## src/rtl/ahb_burst_master.sv

```systemverilog
// ---------------------------------------------------------------------------
// ahb_burst_master
//   AHB-Lite bus master sequencer. Takes one transfer command at a time
//   (start address, burst type, size, direction), then drives the pipelined
//   address/data phases (NONSEQ then SEQ) and honours HREADY wait states.
//   It generates INCR and WRAP addresses and handles the two-cycle ERROR
//   response by cancelling the remaining beats.
//
// Handshake (cmd channel): a command transfers on a rising HCLK edge where
//   cmd_valid=1 and cmd_ready=1. cmd_ready is high only while the sequencer
//   is idle. cmd_valid may be raised at any time and the command fields must
//   be stable while cmd_valid=1 and cmd_ready=1.
//
// Ports
//   HCLK, HRESETn        clock, asynchronous active-low reset
//   cmd_valid/cmd_ready  command handshake
//   cmd_addr/burst/size/write/len  command fields (len used for INCR only)
//   wdata, wdata_req     write data source; wdata is sampled when wdata_req=1
//   rdata, rdata_valid   registered read data with 1-cycle valid pulse
//   done, done_err       1-cycle completion pulse and error flag
//   HADDR..HBURST        AHB-Lite address/control phase
//   HWDATA, HRDATA       AHB-Lite data buses
//   HREADY, HRESP        AHB-Lite transfer response
//   dbg_state            current FSM state, for observation only
// ---------------------------------------------------------------------------
module ahb_burst_master #(
  parameter int DATAWIDTH = 32,
  parameter int ADDRWIDTH = 32
) (
  input  logic                 HCLK,
  input  logic                 HRESETn,
  input  logic                 cmd_valid,
  output logic                 cmd_ready,
  input  logic [ADDRWIDTH-1:0] cmd_addr,
  input  logic [2:0]           cmd_burst,
  input  logic [2:0]           cmd_size,
  input  logic                 cmd_write,
  input  logic [4:0]           cmd_len,
  input  logic [DATAWIDTH-1:0] wdata,
  output logic                 wdata_req,
  output logic [DATAWIDTH-1:0] rdata,
  output logic                 rdata_valid,
  output logic                 done,
  output logic                 done_err,
  output logic [ADDRWIDTH-1:0] HADDR,
  output logic [1:0]           HTRANS,
  output logic                 HWRITE,
  output logic [2:0]           HSIZE,
  output logic [2:0]           HBURST,
  output logic [DATAWIDTH-1:0] HWDATA,
  input  logic [DATAWIDTH-1:0] HRDATA,
  input  logic                 HREADY,
  input  logic                 HRESP,
  output logic [2:0]           dbg_state
);

  localparam logic [1:0] TRANS_IDLE   = 2'b00;
  localparam logic [1:0] TRANS_NONSEQ = 2'b10;
  localparam logic [1:0] TRANS_SEQ    = 2'b11;

  // S_ADDR  : first (NONSEQ) address phase, no data phase in flight
  // S_BURST : SEQ address phase overlapping the previous beat's data phase
  // S_LAST  : data phase of the final beat, bus address phase idle
  // S_ERR   : second cycle of an ERROR response, bus already idle
  typedef enum logic [2:0] {
    S_IDLE  = 3'd0,
    S_ADDR  = 3'd1,
    S_BURST = 3'd2,
    S_LAST  = 3'd3,
    S_ERR   = 3'd4
  } state_t;

  state_t state_q, state_d;

  logic [4:0] beats_left;   // address phases still to be issued, incl. current
  logic [2:0] inc_q;        // byte increment 1/2/4
  logic       is_wrap_q;
  logic [5:0] wrap_mask;    // wrap boundary - 1 (at most 16 beats * 4 bytes)

  // ---------------- command decode (valid only while idle) ----------------
  logic [4:0] cmd_beats;
  logic [7:0] cmd_bytes;
  logic [2:0] align_mask;
  logic       cmd_cross_1k;
  logic       cmd_reject;
  logic       accept;

  always_comb begin
    cmd_beats = 5'd16;
    case (cmd_burst)
      3'd0:       cmd_beats = 5'd1;
      3'd1:       cmd_beats = (cmd_len == 5'd0) ? 5'd1 : cmd_len;
      3'd2, 3'd3: cmd_beats = 5'd4;
      3'd4, 3'd5: cmd_beats = 5'd8;
      default:    cmd_beats = 5'd16;
    endcase
  end

  always_comb begin
    align_mask = 3'b111;
    case (cmd_size)
      3'd0:    align_mask = 3'b000;
      3'd1:    align_mask = 3'b001;
      3'd2:    align_mask = 3'b011;
      default: align_mask = 3'b111;
    endcase
  end

  assign cmd_bytes    = {3'b000, cmd_beats} << cmd_size[1:0];
  // The incrementing burst types are exactly the odd HBURST encodings.
  assign cmd_cross_1k = cmd_burst[0] &&
                        (({1'b0, cmd_addr[9:0]} + {3'b000, cmd_bytes}) > 11'h400);
  assign cmd_reject   = (cmd_size > 3'd2) || (|(cmd_addr[2:0] & align_mask)) ||
                        cmd_cross_1k;
  assign accept       = cmd_valid && cmd_ready;

  // ---------------- address generation ----------------
  logic [ADDRWIDTH-1:0] addr_inc;
  logic [ADDRWIDTH-1:0] addr_next;

  assign addr_inc  = HADDR + ADDRWIDTH'(inc_q);
  // Wrap boundary never exceeds 64 bytes, so only the low six bits wrap.
  assign addr_next = is_wrap_q ?
                     {HADDR[ADDRWIDTH-1:6],
                      (HADDR[5:0] & ~wrap_mask) | (addr_inc[5:0] & wrap_mask)} :
                     addr_inc;

  // ---------------- FSM: state register ----------------
  always_ff @(posedge HCLK or negedge HRESETn) begin
    if (!HRESETn) state_q <= S_IDLE;
    else          state_q <= state_d;
  end

  // ---------------- FSM: next state ----------------
  always_comb begin
    state_d = state_q;
    case (state_q)
      S_IDLE:  if (cmd_valid && !cmd_reject) state_d = S_ADDR;
      S_ADDR:  if (HREADY) state_d = (beats_left == 5'd1) ? S_LAST : S_BURST;
      S_BURST: begin
        if (!HREADY && HRESP) state_d = S_ERR;
        else if (HREADY)      state_d = (beats_left == 5'd1) ? S_LAST : S_BURST;
      end
      S_LAST: begin
        if (!HREADY && HRESP) state_d = S_ERR;
        else if (HREADY)      state_d = S_IDLE;
      end
      S_ERR:   if (HREADY) state_d = S_IDLE;
      default: state_d = S_IDLE;
    endcase
  end

  // ---------------- FSM: outputs ----------------
  logic addr_accept;   // address phase of a beat completes this cycle
  logic data_ok;       // data phase completes with OKAY this cycle

  always_comb begin
    cmd_ready   = 1'b0;
    HTRANS      = TRANS_IDLE;
    addr_accept = 1'b0;
    data_ok     = 1'b0;
    case (state_q)
      S_IDLE:  cmd_ready = 1'b1;
      S_ADDR:  begin
        HTRANS      = TRANS_NONSEQ;
        addr_accept = HREADY;
      end
      S_BURST: begin
        HTRANS      = TRANS_SEQ;
        addr_accept = HREADY;
        data_ok     = HREADY && !HRESP;
      end
      S_LAST:  data_ok = HREADY && !HRESP;
      default: ;
    endcase
    wdata_req = addr_accept && HWRITE;
    dbg_state = state_q;
  end

  // ---------------- datapath registers ----------------
  always_ff @(posedge HCLK or negedge HRESETn) begin
    if (!HRESETn) begin
      HADDR       <= '0;
      HWRITE      <= 1'b0;
      HSIZE       <= 3'd0;
      HBURST      <= 3'd0;
      HWDATA      <= '0;
      rdata       <= '0;
      rdata_valid <= 1'b0;
      done        <= 1'b0;
      done_err    <= 1'b0;
      beats_left  <= 5'd0;
      inc_q       <= 3'd0;
      is_wrap_q   <= 1'b0;
      wrap_mask   <= 6'd0;
    end else begin
      rdata_valid <= 1'b0;
      done        <= 1'b0;
      done_err    <= 1'b0;

      if (accept) begin
        if (cmd_reject) begin
          done     <= 1'b1;
          done_err <= 1'b1;
        end else begin
          HADDR      <= cmd_addr;
          HWRITE     <= cmd_write;
          HSIZE      <= cmd_size;
          HBURST     <= cmd_burst;
          beats_left <= cmd_beats;
          inc_q      <= 3'd1 << cmd_size[1:0];
          is_wrap_q  <= (cmd_burst != 3'd0) && !cmd_burst[0];
          wrap_mask  <= cmd_bytes[5:0] - 6'd1;
        end
      end

      if (addr_accept) begin
        // Keep the final beat's address on the bus rather than stepping past it.
        if (beats_left != 5'd1) HADDR <= addr_next;
        beats_left <= beats_left - 5'd1;
        if (HWRITE) HWDATA <= wdata;
      end

      if (data_ok && !HWRITE) begin
        rdata       <= HRDATA;
        rdata_valid <= 1'b1;
      end

      if (state_q == S_LAST && HREADY) begin
        done     <= 1'b1;
        done_err <= HRESP;
      end

      if (state_q == S_ERR && HREADY) begin
        done     <= 1'b1;
        done_err <= 1'b1;
      end
    end
  end

endmodule

```

## config.mk

```make
export PLATFORM = asap7
export DESIGN_NAME = ahb_burst_master
export DESIGN_NICKNAME = d
export VERILOG_FILES = /design/src/rtl/ahb_burst_master.sv
export SDC_FILE = /design/constraint.sdc
export NUM_CORES = 1
export LEC_CHECK = 0
export BUFFER_PORTS_ARGS = -buffer_cell BUFx2_ASAP7_75t_R
export CORE_MARGIN = 2
export CORE_UTILIZATION = 55
export CORNER = TC
export CTS_BUF_LIST = BUFx8_ASAP7_75t_R
export DETAILED_ROUTE_END_ITERATION = 10
export PLACE_DENSITY_LB_ADDON = 0.12
export SLEW_MARGIN = 25
export SYNTH_ARGS = -nofsm -noshare
export SYNTH_HDL_FRONTEND = slang
export SYNTH_SLANG_ARGS = --single-unit
```

## constraint.sdc

```tcl
# times in ps, capacitances in fF
create_clock -name HCLK -period 1080 [get_ports HCLK]
set_clock_uncertainty 5 [all_clocks]
set_input_delay 54 -clock HCLK [delete_from_list [all_inputs] [get_ports HCLK]]
set_output_delay 54 -clock HCLK [all_outputs]
set_load 5 [all_outputs]
```

==> impl_metrics.ini, run 1 <==
[worst_setup_path]
crit_fanout = 5
r2r_cells = 15
cp_data_arrival_time_ps = 679
cp-start-kind = flop
rr_startpoint = HADDR[1]
r2r_slack_ps = 451
r2r-end = HADDR[31]
path_class = flop to flop
cp.required_ps = 1130
cp-end-kind = flop

[grt]
grt_max_degree = 70
grtUsageTotal_pct = 9.537
grt_pass1_vias = 7774
overflow = 0
grt_pass1_wl_mm = 4.019

[layout]
diodes = 0
drive_above_1_share_pct = 34.10
stdcell_count = 1269
final_cell_area_um2 = 135.5
fillers = 1098
syn_to_final_growth_pct = 24.65
fin_nets = 1269

[die]
dieArea_um2 = 326.0
die_x_um = 18.06
io_pins = 226
die_h_um = 18.06
design.core.area_um2 = 192.6
start_util_pct = 56.43
rows = 51

[detailed_routing]
drtPass1Iterations = 6
viasPerCell = 6.817
drc = 0
num_vias = 8651
drt_wl_total_mm = 2.648
avgRoutedWirePerCell_um = 2.087
drtAntennaViolNets = 0
drtIter0Drc = 213

[yosys]
synthAdderAreaFrac_pct = 1.221
synth_comb_area_leader = simple AND/OR/NAND/NOR gates
synth-seq-area-share_pct = 43.25
ys_types = 39
ys.flop_type = DFFASRHQNx1
synth.area.top_cells = DFFASRHQNx1, AO21x1, INVx1, AND2x2, NOR2x1
yosys.area_share.xor_xnor_pct = 2.240
synth.yosys.warnings = 1
yosys.area_share.simple_pct = 22.91
synthCells = 828
ys_seq_elements = 124
yosysTopAreaCell = DFFASRHQNx1
avgSynthCellArea_um2 = 0.1313
async_flop_share_pct = 100.0
synth_compound_area_share_pct = 21.20
synth_top_area_share_pct = 43.25
synth_area_um2 = 108.7

[timing]
max_freq_ghz = 1.590
fin_crit_sh_pct = 58.22
worstMarginPinSlew_ps = 223.8
period_needed_ps = 628.8
drv_slew = 0
relSlewSlack_pct = 30.06
finalHoldViolCount = 1
tns_ps = 0
setup_ws_ps = 451.2
setup_violations = 0
whs_ps = -3.432
rsz0062_at_grt = no

[placed_design]
place_inst = 1235
routabilityCongestion = 0.5722
port_buffers = 225
pre_cts_ws_ps = 410.4
hpwlAfterDp_mm = 2.048
placed_cell_area_um2 = 130.1

[pwr]
p_int_w = 0.0004714
p_seq_share_pct = 32.2
swShare_pct = 44.29
clock_power_share_pct = 14.5
power_w = 0.0008464
p_per_area_nw_per_um2 = 6248
pwr-share-comb_pct = 53.2
power.switching_w = 0.0003749
leakagePower_nw = 93.18
ir_worst_vdd_mv = 1.695

[clock_tree]
cts_sinks = 124
cts_tree = built
htreeDepth = 4
cts-root-buf = BUFx8
clock_latency_ps = 63
postCtsSetupRepairBufs = 0
numCtsBuffers = 17
cts_resized = 0
path_clk_slew_ps = 17
cts_hold_buf = 0
clockBufferDepth = 2

[run_status]
status = complete, but fails checks
violations = hold timing

[job]
max_cap_violations = 0

[hold_path]
hp-class = input port to asynchronous set/reset pin
[cells by family (layout without fill, tap and decap cells)]
| kind of cell | Yosys count | after routing |
|---|---|---|
| compound gates | 219 | 219 |
| xor+xnor | 15 | 15 |
| fa+ha+maj | 9 | 9 |
| buf+inv | 189 | 405 |
| flops | 124 | 124 |
| other cells | 1 | 124 |
| simple gates | 271 | 271 |
[cells in the mapped netlist, types with 7 or more instances]
library cell / count
INVx1: 143
DFFASRHQNx1: 124
AO21x1: 117
AND2x2: 65
NOR2x1: 59
BUFx2: 36
OR3x1: 33
NAND2x1: 26
AND3x1: 25
OAI21x1: 24
OR2x2: 18
AND4x1: 16
AO32x1: 16
OA211x2: 15
OR4x1: 14
AO221x1: 12
AOI21x1: 12
OA21x2: 12
XNOR2x2: 9
MAJx2: 7
[layer usage]
| metal | track usage [%] | routed length [µm] | vias up |
|---|---|---|---|
| M5 | 3.451 | 159 | 2 |
| M7 | 0 | 0 | - |
| M2 | 21.88 | 967 | 4609 |
| M6 | 0 | 0 | 0 |
| M4 | 4.496 | 349 | 132 |
| M3 | 17.34 | 1172 | 627 |
| M1 | - | - | 3281 |
[cell type report]
class / count / area (µm²) / share of cell area (%)
multi-input cells: 514 / 51.70 / 38.17
flip-flops and latches: 124 / 47.01 / 34.70
repair buffers: 230 / 17.26 / 12.74
inverters: 143 / 6.269 / 4.628
tie cells: 124 / 5.424 / 4.004
clock buffers: 17 / 2.974 / 2.196
well taps: 102 / 2.974 / 2.196
clock inverters: 15 / 1.852 / 1.367
[flip-flops by register name, summed over array words and instances, names as in the netlist, 3 cells and up]
name        flops
HADDR          32
HWDATA         32
rdata          32
wrap_mask       6
beats_left      5
HBURST          3
HSIZE           3
dbg_state       3
inc_q           3
[worst max path at each step]
stage                end         from  depth (start not counted)
4_1_cts        HADDR[31]     HADDR[1]                         15
5_1_grt        HADDR[31]     HADDR[1]                         15
6_report       HADDR[31]     HADDR[1]                         15
2_1_floorplan  HADDR[31]     HADDR[1]                         15
3_3_place_gp   HADDR[20]  cmd_size[0]                         13
3_5_place_dp   HADDR[20]  cmd_size[0]                         13
[critical path, stage by stage, from the launching register on]
cell and delay, ps:
DFFASRHQNx1 70, INVx1 27, FAx1 22, INVx1 18
FAx1 36, OR4x1 62, OR5x1 70, OR5x1 63
OR4x1 49, OR2x2 30, OR3x1 34, OR2x2 30
OR4x1 41, NAND2x1 15, OAI21x1 15, AO221x1 31
[placed cells by master, fill, tap and decap left out, types with 5 or more instances in the layout]
master	n
AND3x1	25
TIEHIx1	124
BUFx8	17
XNOR2x2	9
DFFASRHQNx1	124
AO21x1	117
OA211x2	15
AND2x2	65
INVx1	143
AND4x1	16
BUFx2	224
AO221x1	12
NOR3x1	5
MAJx2	7
OR3x1	33
OAI21x1	24
OR4x1	14
OA21x2	12
AO32x1	16
NOR2x1	59
AOI21x1	12
NAND2x1	26
OR2x2	18
[through the flow]
stage | hold slack (ps) | util, %
2_1_floorplan | 27.84 | -
3_3_place_gp | 52.19 | 67.52
3_5_place_dp | 53.61 | 67.53
4_1_cts | 3.208 | 70.04
5_1_grt | 1.132 | 70.34
6_report | -3.432 | 70.34
[power by group through the flow]
stage | logic, W | registers (W) | clock network (W)
detailed placement | 0.000452 | 0.000276 | 0
global placement | 0.000448 | 0.000275 | 0
CTS | 0.000453 | 0.000273 | 0.000124
global route | 0.000471 | 0.000277 | 0.000128
finish | 0.000451 | 0.000273 | 0.000123
floorplan | 0.000359 | 0.000265 | 0
No activity file was read; power rests on OpenSTA's default activity.
==> inputs of run 2 (changes only) <==
- clock period: 1080 -> 640 ps (I/O delays scaled with it)
==> run 2 against run 1 <==
The run now ends clean; utilization is 4.8 points higher; flip-flop and latch count stayed put; first-iteration DRC count is 43% higher; count of clock-buffer cells in the layout is 2 higher; wire length is 6.5% higher; register-to-register slack worse by 410 ps; setup slack worse by 410 ps; cell area is 6.9% higher; sequential share of layout area is 2.2 points lower; total power is 72% higher; critical endpoint unchanged.
==> impl_metrics.ini, run 2 (synthesis results as in run 1) <==
[layout]
layout_commonest_cell = BUFx2
drive_above_1_share_pct = 40.62
fin_nets = 1398
top_regs = HADDR (32), HWDATA (32), rdata (32)
syn_to_final_growth_pct = 33.20
final_cell_area_um2 = 144.8
mostFrequentLayoutCells = BUFx2, INVx1, DFFASRHQNx1, TIEHIx1, AO21x1
fillers = 961
diodes = 0

[worst_setup_path]
crit_fanout = 5
cpMostUsedCell = OR4x1
path_class = flop to flop
r2r_cells = 15
r2r-end = HADDR[31]
critical-path-top-delay-family = simple AND/OR/NAND/NOR gates
cp.required_ps = 691
cp-start-kind = flop
r2r_slack_ps = 42
path_depth = 15
path_cells = NOR2x1, FAx1, INVx1, FAx1, OR4x1, OR5x1, OR5x1, OR4x1, OR2x2, OR3x1, OR2x2, OR4x1, NAND2x1, OAI21x1, AO221x1
cp_slowest_cell = DFFASRHQNx1
rr_startpoint = inc_q[0]
max_stage_delay_ps = 73
cp_data_arrival_time_ps = 649
cp-end-kind = flop
crit_buf_inv = 1

[detailed_routing]
drtAntennaViolNets = 0
m3_length_mm = 1.288
num_vias = 9396
viasPerCell = 6.726
drc = 0
drtPass1Iterations = 4
avgRoutedWirePerCell_um = 2.019
dr_wl_m4_um = 397
m2_length_um = 975
drtIter0Drc = 305
routed.top_layer = M5
drt_wl_total_mm = 2.820

[job]
max_cap_violations = 0

[timing]
relSlewSlack_pct = 29.49
drv_slew = 0
setup_violations = 0
fin_crit_sh_pct = 93.50
tns_ps = 0
worstMarginPinSlew_ps = 225.6
finalHoldViolCount = 0
rsz0062_at_grt = no
max_freq_ghz = 1.671
period_needed_ps = 598.4

[die]
design.core.area_um2 = 192.6
dieArea_um2 = 326.0
start_util_pct = 56.43
die_h_um = 18.06
rows = 51
io_pins = 226
die_x_um = 18.06

[clock_tree]
cts_resized = 0
numCtsBuffers = 17
clockBufferDepth = 2
cts-root-buf = BUFx8
cts_sinks = 124
path_clk_slew_ps = 17
clock_latency_ps = 64
cts_tree = built
htreeDepth = 4

[grt]
grt_pass1_wl_mm = 4.308
grt_pass1_vias = 8352
grt_max_degree = 75
overflow = 0
grtUsageTotal_pct = 10.08

[placed_design]
hpwlAfterDp_mm = 2.043
port_buffers = 225
routabilityCongestion = 0.5734
placed_cell_area_um2 = 130.6

[pwr]
power_w = 0.001453
p_per_area_nw_per_um2 = 10040
ir_worst_vdd_mv = 2.736
leakagePower_nw = 102.7

[hold_path]
whs_path_depth = 3
hp-class = input port to flop
hold_end = HADDR[9]
hold_start = cmd_addr[9]

[run_status]
status = completed
## run 2: changes by cell type in the layout (fill, tap and decap cells not counted), sizes merged
| cell | change |
|---|---|
| CKINVDC | -2 |
| BUF | +131 |
| INV | -1 |
## run 2: where the power goes
part	internal, W	leakage, nW	switching, W	total [W]
combinational	0.000326	75.8	0.000458	0.000784
sequential	0.000379	21.1	0.0000822	0.000461
clock	0.000110	5.87	0.0000985	0.000208
total	0.000814	103	0.000639	0.00145
## run 2: per-layer routing
metal  GRT usage (%)  vias up
M5             3.451        0
M6                 0        0
M4             4.159      136
M1                 -     3538
M2             23.34     4950
M7                 0        -
M3             18.76      772
## run 2: worst max path at each step
stage	slack [ps]	endpoint	from
floorplan	33	HADDR[31]	HADDR[1]
global placement	51	HADDR[31]	inc_q[0]
detailed placement	44	HADDR[31]	HADDR[1]
CTS	43	HADDR[31]	inc_q[0]
global route	23	HADDR[31]	HADDR[1]
finish	42	HADDR[31]	inc_q[0]
## run 2: stage by stage
stage / std cells / hold WS, ps / util, % / setup WS (ps)
CTS: 1375 / 0.006335 / 74.05 / 43.26
global route: 1397 / 0.006217 / 75.17 / 22.60
finish: 1397 / 1.886 / 75.17 / 41.61
global placement: 1240 / 49.16 / 67.81 / 51.15
floorplan: 951 / 5.837 / - / 32.52
detailed placement: 1240 / 49.51 / 67.81 / 44.13
## run 2: layout make-up
class | count | area (µm²) | area share (%)
multi-input cells | 514 | 51.70 | 35.71
flip-flops and latches | 124 | 47.01 | 32.47
repair buffers | 359 | 26.97 | 18.63
inverters | 143 | 6.255 | 4.321
tie cells | 124 | 5.424 | 3.747
clock buffers | 19 | 3.324 | 2.296
well taps | 102 | 2.974 | 2.055
clock inverters | 12 | 1.108 | 0.7654
## run 2: what timing repair did
item                                    in CTS  in global routing
hold buffers                               104                 18
setup buffers                                0                  0
endpoints found under the setup margin       0                  0
endpoints found under the hold margin       83                 36
## run 2: tightest hold or removal path: stages
cell and delay (ps):
BUFx2 17, AO32x1 19, AO21x1 17
==> inputs of run 3 (changes only) <==
- clock period: 640 -> 649 ps (I/O delays scaled with it)
==> run 3 against run 2 <==
Sequential power is 1% lower; largest power group unchanged; highest routed layer unchanged; clock power is 4% lower; flip-flop and latch count stayed put; largest cell class unchanged.
==> impl_metrics.ini, run 3 (synthesis results as in run 1) <==
[timing]
setup_ws_ps = 32.41
fin_crit_sh_pct = 95.01
tns_ps = 0
max_freq_ghz = 1.622
finalHoldViolCount = 0
relSlewSlack_pct = 27.26
period_needed_ps = 616.6
setup_violations = 0
rsz0062_at_grt = no
worstMarginPinSlew_ps = 232.8
whs_ps = 2.205
drv_slew = 0

[grt]
grt_pass1_wl_mm = 4.216
grt_max_degree = 72
overflow = 0
grtUsageTotal_pct = 9.914
grt_pass1_vias = 8180

[clock_tree]
clockBufferDepth = 2
cts_sinks = 124
postCtsSetupRepairBufs = 0
htreeDepth = 4
numCtsBuffers = 17
clock_latency_ps = 63
cts_tree = built
path_clk_slew_ps = 16
cts_resized = 0
cts-root-buf = BUFx8

[worst_setup_path]
cp-end-kind = flop
cp_data_arrival_time_ps = 667
crit_path_start = HADDR[1]
path_class = flop to flop
cpMostUsedCell = OR4x1
rr_startpoint = HADDR[1]
cp_slowest_cell = DFFASRHQNx1
cp-start-kind = flop
cp.required_ps = 699
max_stage_delay_ps = 70
crit_fanout = 5
path_cells = INVx1, FAx1, INVx1, FAx1, OR4x1, OR5x1, OR5x1, OR4x1, OR2x2, OR3x1, OR2x2, OR4x1, NAND2x1, OAI21x1, AO221x1

[die]
rows = 51
die_x_um = 18.06
dieArea_um2 = 326.0
io_pins = 226
start_util_pct = 56.43
design.core.area_um2 = 192.6
die_h_um = 18.06

[detailed_routing]
m2_length_um = 997
dr_wl_m4_um = 382
num_vias = 9278
drtAntennaViolNets = 0
routed.top_layer = M5
drtIter0Drc = 283
drc = 0
drtPass1Iterations = 6
drt_wl_total_mm = 2.812
viasPerCell = 6.709
m3_length_mm = 1.299
avgRoutedWirePerCell_um = 2.033

[placed_design]
pre_cts_ws_ps = 35.31
port_buffers = 225
routabilityCongestion = 0.5755
place_inst = 1239
hpwlAfterDp_mm = 2.050

[hold_path]
hold_start = cmd_addr[21]
hp-class = input port to flop

[layout]
syn_to_final_growth_pct = 31.97
diodes = 0
layout_commonest_cell = BUFx2
top_regs = HADDR (32), HWDATA (32), rdata (32)
drive_above_1_share_pct = 39.97
stdcell_count = 1383
mostFrequentLayoutCells = BUFx2, INVx1, DFFASRHQNx1, TIEHIx1, AO21x1
fin_nets = 1384

[pwr]
ir_worst_vdd_mv = 3.142
power_w = 0.001428
leakagePower_nw = 101.4
p_per_area_nw_per_um2 = 9954

[run_status]
status = completed

[job]
max_cap_violations = 0
run 3: cell types whose count changed in the layout (fill, tap and decap cells not counted), sizes merged:
cell | previous run | this run
BUF | 378 | 363
INV | 155 | 156
run 3: report_power, final:
part | internal (W) | switching [W]
clock | 0.000104 | 0.0000967
combinational | 0.000321 | 0.000451
sequential | 0.000374 | 0.0000812
run 3: final cells by class:
cell class	instances	area (µm²)
Tie cell	124	5.424
Fill cell	1040	49.16
Clock inverter	13	1.152
Inverter	143	6.255
Sequential cell	124	47.01
Multi-Input combinational cell	514	51.70
Timing Repair Buffer	345	25.76
Tap cell	102	2.974
Clock buffer	18	3.149
run 3: final timing paths:
kind,end,slack (ps),cells past startpoint
max reg2reg,HADDR[31],32,15
max,HADDR[31],32,15
min in group asynchronous,HWDATA[7],11,3
max in group asynchronous,HADDR[1],436,4
min reg2reg,HSIZE[0],52,1
min,HADDR[21],2,4
run 3: worst max-delay path, delay by kind of cell (launching register included):
kind,cells,cell delay (ps)
compound gates,2,46
simple gates,9,386
buf+inv,2,43
fa+ha+maj,2,57
flops,1,70
run 3: per-layer routing:
layer | vias up | GRT usage (%)
M7 | - | 0
M2 | 4889 | 22.75
M1 | 3510 | -
M3 | 752 | 18.85
M4 | 127 | 4.195
M5 | 0 | 2.956
M6 | 0 | 0
run 3: per-stage QoR:
stage          instance area (µm²)  utilization (%)
2_1_floorplan                114.1                -
3_3_place_gp                 130.4            67.73
3_5_place_dp                 130.4            67.73
4_1_cts                      140.5            72.96
5_1_grt                      143.4            74.47
6_report                     143.4            74.47
run 3: what timing repair did:
item	in CTS	in global routing
hold endpoints to repair	130	32
hold buffers	79	32
setup endpoints to repair	0	0
